--- src/rtl/arrayadd_pkg.sv ---
// Shared types and constants for the array-add job controller.
// The optional running-total output is enabled by ARRAYADD_TOTAL_EN.
package arrayadd_pkg;
    typedef enum logic [1:0] {IDLE, RUN, DRAIN, DONE} state_t;

    localparam int ADDR_W_DEF  = 8;
    localparam int DATA_W_DEF  = 32;
    localparam int SKID_DEPTH  = 2;
    localparam int CNT_W       = 2;
    localparam int TOTAL_W_DEF = DATA_W_DEF + ADDR_W_DEF + 2;

    function automatic int total_w(input int data_w, input int addr_w);
        return data_w + addr_w + 2;
    endfunction
endpackage

--- src/rtl/arrayadd_skid.sv ---
// Two-entry in-order valid/ready buffer; exports its fill count so the
// controller can limit reads in flight to the free space.
module arrayadd_skid
    import arrayadd_pkg::*;
#(
    parameter int W = 34
) (
    input  logic             clk,
    input  logic             rst_n,
    input  logic             in_valid,
    input  logic [W-1:0]     in_data,
    output logic             out_valid,
    input  logic             out_ready,
    output logic [W-1:0]     out_data,
    output logic [CNT_W-1:0] count
);
    logic [W-1:0] entry [SKID_DEPTH];
    logic         pop;
    logic         wr_hi;

    assign pop       = out_valid & out_ready;
    assign out_valid = (count != '0);
    assign out_data  = entry[0];
    // Slot for an incoming word is computed after this cycle's pop shifts the queue.
    assign wr_hi     = ((count - CNT_W'(pop)) == CNT_W'(1));

    always_ff @(posedge clk or negedge rst_n) begin
        if (!rst_n) begin
            for (int i = 0; i < SKID_DEPTH; i++) entry[i] <= '0;
            count <= '0;
        end else begin
            if (pop) begin
                for (int i = 0; i < SKID_DEPTH - 1; i++) entry[i] <= entry[i+1];
            end
            if (in_valid) entry[wr_hi] <= in_data;
            count <= count + CNT_W'(in_valid) - CNT_W'(pop);
        end
    end
endmodule

--- src/rtl/arrayadd_ctrl.sv ---
// Job controller: reads paired operands from A/B memories, adds them and
// streams sums out. Define ARRAYADD_TOTAL_EN to add the out_total accumulator.
module arrayadd_ctrl
    import arrayadd_pkg::*;
#(
    parameter int ADDR_W = ADDR_W_DEF,
    parameter int DATA_W = DATA_W_DEF
) (
    input  logic              clk,
    input  logic              rst_n,
    input  logic              cmd_valid,
    output logic              cmd_ready,
    input  logic [ADDR_W-1:0] cmd_base,
    input  logic [ADDR_W:0]   cmd_len,
    output logic              mem_rd_en,
    output logic [ADDR_W-1:0] mem_addr,
    input  logic [DATA_W-1:0] mem_a_rdata,
    input  logic [DATA_W-1:0] mem_b_rdata,
    output logic              out_valid,
    input  logic              out_ready,
    output logic [DATA_W-1:0] out_sum,
    output logic              out_carry,
    output logic              out_last,
    output logic              busy,
    output logic              done
`ifdef ARRAYADD_TOTAL_EN
    ,
    output logic [DATA_W+ADDR_W+1:0] out_total
`endif
);
    localparam int PW = DATA_W + 2;
    localparam logic [ADDR_W:0] LEN_ONE = 1;

    state_t            state, state_nxt;
    logic [ADDR_W-1:0] base_q;
    logic [ADDR_W:0]   len_q;
    logic [ADDR_W:0]   idx_q;
    logic              rd_vld_p1;
    logic              rd_last_p1;
    logic              accept;
    logic              pop;
    logic              last_rd;
    logic [CNT_W-1:0]  skid_count;
    logic [CNT_W:0]    occupancy;
    logic [DATA_W:0]   add_p1;
    logic [PW-1:0]     skid_out;

    assign accept   = cmd_valid & cmd_ready;
    assign pop      = out_valid & out_ready;
    assign last_rd  = (idx_q == len_q - LEN_ONE);
    assign mem_addr = base_q + idx_q[ADDR_W-1:0];
    // Words already buffered plus the one still returning from memory, net of this pop.
    assign occupancy = {1'b0, skid_count} + (CNT_W+1)'(rd_vld_p1) - (CNT_W+1)'(pop);

    always_comb begin
        state_nxt = state;
        cmd_ready = 1'b0;
        mem_rd_en = 1'b0;
        busy      = (state != IDLE);
        done      = 1'b0;
        case (state)
            IDLE: begin
                cmd_ready = 1'b1;
                if (cmd_valid) state_nxt = (cmd_len == '0) ? DONE : RUN;
            end
            RUN: begin
                mem_rd_en = (occupancy < (CNT_W+1)'(SKID_DEPTH));
                if (mem_rd_en && last_rd) state_nxt = DRAIN;
            end
            DRAIN: begin
                if (pop && out_last) state_nxt = DONE;
            end
            DONE: begin
                done      = 1'b1;
                state_nxt = IDLE;
            end
            default: state_nxt = IDLE;
        endcase
    end

    always_ff @(posedge clk or negedge rst_n) begin
        if (!rst_n) begin
            state      <= IDLE;
            base_q     <= '0;
            len_q      <= '0;
            idx_q      <= '0;
            rd_vld_p1  <= 1'b0;
            rd_last_p1 <= 1'b0;
        end else begin
            state <= state_nxt;
            if (accept) begin
                base_q <= cmd_base;
                len_q  <= cmd_len;
                idx_q  <= '0;
            end else if (mem_rd_en) begin
                idx_q <= idx_q + LEN_ONE;
            end
            rd_vld_p1  <= mem_rd_en;
            rd_last_p1 <= mem_rd_en & last_rd;
        end
    end

    // p1: memory data valid; sum enters the skid buffer at the end of this cycle
    assign add_p1 = {1'b0, mem_a_rdata} + {1'b0, mem_b_rdata};

    arrayadd_skid #(.W(PW)) u_skid (
        .clk       (clk),
        .rst_n     (rst_n),
        .in_valid  (rd_vld_p1),
        .in_data   ({add_p1, rd_last_p1}),
        .out_valid (out_valid),
        .out_ready (out_ready),
        .out_data  (skid_out),
        .count     (skid_count)
    );

    assign out_carry = skid_out[PW-1];
    assign out_sum   = skid_out[PW-2:1];
    assign out_last  = skid_out[0];

`ifdef ARRAYADD_TOTAL_EN
    localparam int TOTAL_W = total_w(DATA_W, ADDR_W);
    logic [TOTAL_W-1:0] total_q;

    always_ff @(posedge clk or negedge rst_n) begin
        if (!rst_n)      total_q <= '0;
        else if (accept) total_q <= '0;
        else if (pop)    total_q <= total_q + TOTAL_W'({out_carry, out_sum});
    end

    assign out_total = total_q;
`endif
endmodule
--- config.mk ---
export PLATFORM = ihp-sg13g2
export DESIGN_NAME = arrayadd_ctrl
export DESIGN_NICKNAME = d
export VERILOG_FILES = /design/src/rtl/arrayadd_pkg.sv /design/src/rtl/arrayadd_skid.sv /design/src/rtl/arrayadd_ctrl.sv
export SDC_FILE = /design/constraint.sdc
export NUM_CORES = 1
export LEC_CHECK = 0
export ABC_AREA = 1
export BUFFER_PORTS_ARGS = -buffer_cell sg13g2_buf_2
export CORE_MARGIN = 18
export CORE_UTILIZATION = 45
export CTS_BUF_LIST = sg13g2_buf_4 sg13g2_buf_8
export CTS_CLUSTER_DIAMETER = 40
export DETAILED_ROUTE_END_ITERATION = 8
export MAX_ROUTING_LAYER = Metal4
export PLACE_DENSITY_LB_ADDON = 0.05
export SLEW_MARGIN = 20
export SYNTH_ARGS = -nofsm -noshare
export SYNTH_HDL_FRONTEND = slang
export SYNTH_HIERARCHICAL = 1
export SYNTH_SLANG_ARGS = --single-unit
--- constraint.sdc ---
create_clock -name clk -period 2.95 [get_ports clk]
set_input_delay 0.295 -clock clk [delete_from_list [all_inputs] [get_ports clk]]
set_output_delay 0.295 -clock clk [all_outputs]
set_load 0.005 [all_outputs]
Word level (Yosys, flattened, before mapping)
Cells that the tools add are included.
{"block": "word_totals", "regBits": 100, "wordCells": 57}
{"block": "classes", "add_sub_neg": 9, "order_cmp": 3, "eq_ne": 8, "n_mux": 15, "bitwise": 4, "n_reduce_logical": 9}
{"cell": "68-bit bitwise mux", "n": 1}
{"cell": "34-bit 2-to-1 mux", "n": 2}
{"cell": "68-bit 2-to-1 mux", "n": 1}
{"cell": "34-bit demux with 1-bit select", "n": 1}
{"cell": "32-bit by 32-bit adder with 33-bit output", "n": 1}
{"cell": "9-bit 2-to-1 mux", "n": 2}
{"cell": "9-bit by 1-bit adder with 9-bit output, second input constant", "n": 1}
{"cell": "9-bit == test", "n": 1}
{"cell": "9-bit logical NOT", "n": 1}
{"cell": "9-bit by 1-bit subtractor with 9-bit output, second input constant", "n": 1}
{"cell": "8-bit adder", "n": 1}
{"cell": "2-bit 2-to-1 mux", "n": 4}
{"cell": "2-bit case mux with 4 select lines", "n": 1}
{"cell": "2-bit != test, second input constant", "n": 3}
{"cell": "2-bit nonzero test", "n": 3}
{"cell": "2-bit by 1-bit == test with 1-bit output, second input constant", "n": 2}
{"cell": "2-bit == test, second input constant", "n": 2}
{"cell": "2-bit by 1-bit subtractor with 2-bit output", "n": 2}
{"cell": "2-bit by 1-bit adder with 3-bit output", "n": 1}
{"cell": "1-bit bitwise AND", "n": 3}
{"cell": "1-bit logical AND", "n": 3}
{"cell": "3-bit by 2-bit less-than comparator with 1-bit output, second input constant", "n": 1}
{"cell": "1-bit 2-to-1 mux", "n": 3}
{"cell": "3-bit AND reduction", "n": 1}
{"cell": "6 further kinds", "n": 6}

Depth between registers and ports, before layout
{"block": "depth", "word_depth": 11, "mapped_depth": 38, "mapped_depth_nobuf": 38}

Hierarchy
Netlist, hierarchy kept.
{"mod": "arrayadd_skid", "instances": 1, "cells_per_inst": 454, "area_per_inst_um2": 6579.0}
{"mod": "arrayadd_ctrl", "instances": 1, "cells_per_inst": 473, "area_per_inst_um2": 5530.3}

Worst setup path before layout
No wires, ideal clock.
{"block": "synth_timing", "path_type": "in2reg", "startpoint": "in mem_b_rdata[1]", "endpoint": "reg u_skid.entry, in the netlist u_skid/out_data[31]", "setup_ns": 0.116, "arrival_time_ns": 2.259, "path_slack_ns": 0.575, "path_stages": 37, "path_buffers": 0, "path_cell_list": "xor2_1 -> nand2_2 -> nand2_2 -> nand3_1 -> nand2_2 -> nand3_1 -> nand2_2 -> nand3_1 -> nand2_2 -> nand2_2 -> nand2_2 -> inv_2 -> o21ai_1 -> nand2_2 -> nand2_2 -> nand2_2 -> nand2_2 -> nand2_2 -> nand2_2 -> nand2_2 -> nand2_2 -> nand2_2 -> nand2_2 -> nand2_2 -> nand2_2 -> nand2_2 -> nand2_2 -> nand2_2 -> nand2_2 -> nand2_2 -> nand2_2 -> nand2_2 -> nand2_2 -> inv_1 -> nor3_1 -> nor2_1 -> nand2_1"}
{"block": "synth_via", "elab_chain_cells": 3}
{"element": "from (decl)", "line_no": "arrayadd_ctrl.sv:18", "source": "input logic [DATA_W-1:0] mem_b_rdata,"}
{"element": "32-bit by 32-bit adder with 33-bit output", "line_no": "arrayadd_ctrl.sv:104", "source": "assign add_p1 = {1'b0, mem_a_rdata} + {1'b0, mem_b_rdata};"}
{"element": "net add_p1[30]", "line_no": "arrayadd_ctrl.sv:45", "source": "logic [DATA_W:0] add_p1;"}
{"element": "68-bit bitwise mux", "line_no": "arrayadd_skid.sv:35", "source": "if (in_valid) entry[wr_hi] <= in_data;"}
{"element": "68-bit 2-to-1 mux", "line_no": "arrayadd_skid.sv:35"}
{"element": "to (signal, indexed assignment)", "line_no": "arrayadd_skid.sv:35"}
{"element": "to (decl)", "line_no": "arrayadd_skid.sv:17", "source": "logic [W-1:0] entry [SKID_DEPTH];"}
The timed path passes the listed nets, and every way through them passes these cells.
A chain may end at the register's enable or synchronous reset.

Final worst setup path
{"block": "layout_timing", "startpoint": "in mem_a_rdata[1]", "endpoint": "reg u_skid.entry, in the netlist u_skid/out_data[33]"}
{"block": "layout_via", "elab_chain_cells": 3}
{"element": "from (decl)", "line_no": "arrayadd_ctrl.sv:17", "source": "input logic [DATA_W-1:0] mem_a_rdata,"}
{"element": "32-bit by 32-bit adder with 33-bit output", "line_no": "arrayadd_ctrl.sv:104"}
{"element": "net add_p1[32]", "line_no": "arrayadd_ctrl.sv:45"}
{"element": "68-bit bitwise mux", "line_no": "arrayadd_skid.sv:35"}
{"element": "68-bit 2-to-1 mux", "line_no": "arrayadd_skid.sv:35"}
The timed path passes the listed nets, and every way through them passes these cells.

==> results.md <==
* Max VDD drop at 13.1 mV
* First-pass GRT wire length at 34600 µm
* Tapcell count at 0
* Max Freq at 0.401 GHz
* Total wire length at 21400 µm
* Overall Global Routing Usage at 10.1%
* Worst R2R Start: u_skid/count[1]
* Layout cell share with drive strength beyond 1 at 22.8%
* Synth top cells by count: nand2_1, nor2_1, inv_1
* Slew Viols, Final at 0
* FF-to-FF setup slack at 0.92 ns
* FF-to-FF path depth at 18
* Hold-fix buffers at CTS at 0
* Leading post-synthesis cells by cell area: dfrbpq_1, nand2_1, nor2_1
* Pwr Total at 0.00526 W
* Initial antenna violation count at 0
* Min-Delay Startpoint: cmd_base[5]
* Number of global-route vias before repair at 6000
* CP most frequent cell: nand2_2
* Mapped Avg Cell Area at 13.1 µm²
* Routed vias/inst at 5.18
* Router iterations before antenna repair at 4
* Worst Max-Slew Pin Slew at 0.301 ns
* Worst EP arrival at 2.61 ns
* Startpoint types: input port
* # clock sinks at 100
* Critical Path RT at 3.06 ns
* Drt drc at 0
* Core footprint at 26600 µm²
* Leading area contributor after synthesis: dfrbpq_1
* Area of the multi-input gates at 6000 µm²
* Overflow after GRT at 0
* Global routing usage on Metal4 at 0%
* CP max stage delay at 0.19 ns
* Hold slack at 0.238 ns
* Largest net degree at the start of global routing at 17
* Mapped Area at 12100 µm²
* Final min period at 2.49 ns
* Slowest CP cell: xor2_1
* Metal2 usage at 17.1%
* Primary FF master, synth: dfrbpq_1
* Reg clk slew, reported paths at 0.03 ns
* Die area at 40000 µm²
* Post-route ant nets at 0
* Power density over the cells at 389 nW/µm²
* GR peak layer: Metal2
* # resized after CTS at 0
* Vias post-DR at 5579
* Syn. warnings at 4
* Max Buffers Root-to-Sink at 2
* Post-synth net total at 1012
* Synth-to-Final Area Change at 11.6%
* Fill count at 1641
* Yosys cell types at 27
* Port Buffers at 131
* Top-area cell type share of the netlist area at 40.5%
* Crit Path Category: input port to register
* Setup TNS at 0 ns
* GR Util Metal3 at 12.5%
* Ports at 132
* Starting Density at 45.5%
* CTS tree: done
* Seq cells post-synth at 100
* Rows at 43
* Post-DP HPWL at 17500 µm
* Critical path fanouts, max at 3
* Hold WC Path Type: input port to register
* Wire per inst at 19.9 µm
* Post-synthesis sequential area ratio at 40.5%
* Max-fanout violation count at 1
* Num CTS Buffers at 17
* Relative slew slack at 88.0%
* Fin crit share at 84.5%
* RSZ-0062 raised after global routing: no
* Iteration-0 DRC Markers at 171
* CTS root buf: buf_8
* Max cap viols at 0
* Storage cell area at 4900 µm²
* # setup viols final at 0
* Layout Skew at 0.00350 ns
* Final hold violation count at 0
* Violated checks: max-fanout violations
* CP Capture Type: register
* Placer Congestion at 0.652
* Latest clock arrival within the worst-skew pair at 0.23 ns
* Mapped Cells at 927
* Nets at 1152
* DIE HEIGHT at 200 µm
* Chip width at 200 µm
* R2r endpoint: idx_q[8]
* Hold endpoint: base_q[5]
* Hold path depth at 3
* Post-CTS setup buffer count at 0
* Number of antenna repair diodes at 0
* Lkg Pwr at 874 nW
* H-tree depth at 4
* Status: finished with violations
* Most frequent cell after synthesis: nand2_1
==> cell usage in the layout, fill, tap and decap left out, drive strengths merged <==
| cell type | Yosys | layout |
|---|---|---|
| a21o | 1 | 1 |
| a21oi | 30 | 30 |
| and2 | 1 | 1 |
| buf | 63 | 201 |
| dfrbpq | 100 | 100 |
| inv | 105 | 117 |
| mux2 | 11 | 11 |
| nand2 | 282 | 282 |
| nand3 | 14 | 14 |
| nand4 | 3 | 3 |
| nor2 | 122 | 122 |
| nor2b | 9 | 9 |
| nor3 | 45 | 45 |
| nor4 | 4 | 4 |
| o21ai | 51 | 51 |
| or2 | 27 | 27 |
| xnor2 | 37 | 37 |
| xor2 | 22 | 22 |
==> critical path: cells and delay by family <==
kind	cells	cell delay [ns]
AO/OA/AOI/OAI	1	0.14
AND/OR/NAND/NOR	33	1.86
buffers and inverters	3	0.13
XOR/XNOR	1	0.19
==> stage by stage <==
| stage | area, µm² | cells | util, % | setup WS, ns |
|---|---|---|---|---|
| 2_1_floorplan | 12100 | 927 | - | 0.575 |
| 3_3_place_gp | 13000 | 1048 | 49.0 | 0.242 |
| 3_5_place_dp | 13000 | 1048 | 49.0 | 0.212 |
| 4_1_cts | 13500 | 1077 | 50.8 | 0.462 |
| 5_1_grt | 13500 | 1077 | 50.8 | 0.175 |
| 6_report | 13500 | 1077 | 50.8 | 0.458 |
==> cell families (layout without fill, tap and decap cells) <==
| group | Yosys count | count (layout) | synth area share (%) |
|---|---|---|---|
| AO/OA/AOI/OAI | 82 | 82 | 6.17 |
| XOR/XNOR | 59 | 59 | 7.07 |
| buffers and inverters | 168 | 318 | 9.98 |
| flip-flops | 100 | 100 | 40.5 |
| multiplexers | 11 | 11 | 1.65 |
| AND/OR/NAND/NOR | 507 | 507 | 34.7 |
==> sequential cells by signal (all words and copies together) (netlist names), 2 cells and up <==
name             flops
idx_q                9
u_skid/count         2
base_q               8
u_skid/entry        34
len_q                9
state                2
u_skid/out_data     34
==> worst max-delay path by stage <==
stage	from	end	slack [ns]	cells after the start
5_1_grt	mem_a_rdata[0]	u_skid/out_data[32]	0.17	39
6_report	mem_a_rdata[1]	u_skid/out_data[33]	0.46	38
3_3_place_gp	mem_b_rdata[0]	u_skid/out_data[32]	0.24	39
3_5_place_dp	mem_b_rdata[0]	u_skid/out_data[33]	0.21	39
4_1_cts	mem_a_rdata[0]	u_skid/out_data[33]	0.46	39
2_1_floorplan	mem_b_rdata[1]	u_skid/out_data[31]	0.58	37
==> report_power, final <==
part           internal [W]  switching, W
combinational      0.000739      0.000888
clock              0.000432      0.000339
sequential          0.00262      0.000236
total               0.00380       0.00146
==> final cells by class <==
type	instances	area share, %
clock buffers	17	2.97
inverters	105	4.24
flip-flops and latches	100	36.2
multi-input cells	659	44.4
repair buffers	184	11.7
clock inverters	12	0.483
==> per-layer routing <==
layer   wire length, µm  share of wire [%]
Metal4              100               0.47
Metal5                0                  0
Metal2            11600                 54
Metal3             9710                 45
Power figures use the tool's default switching activity.
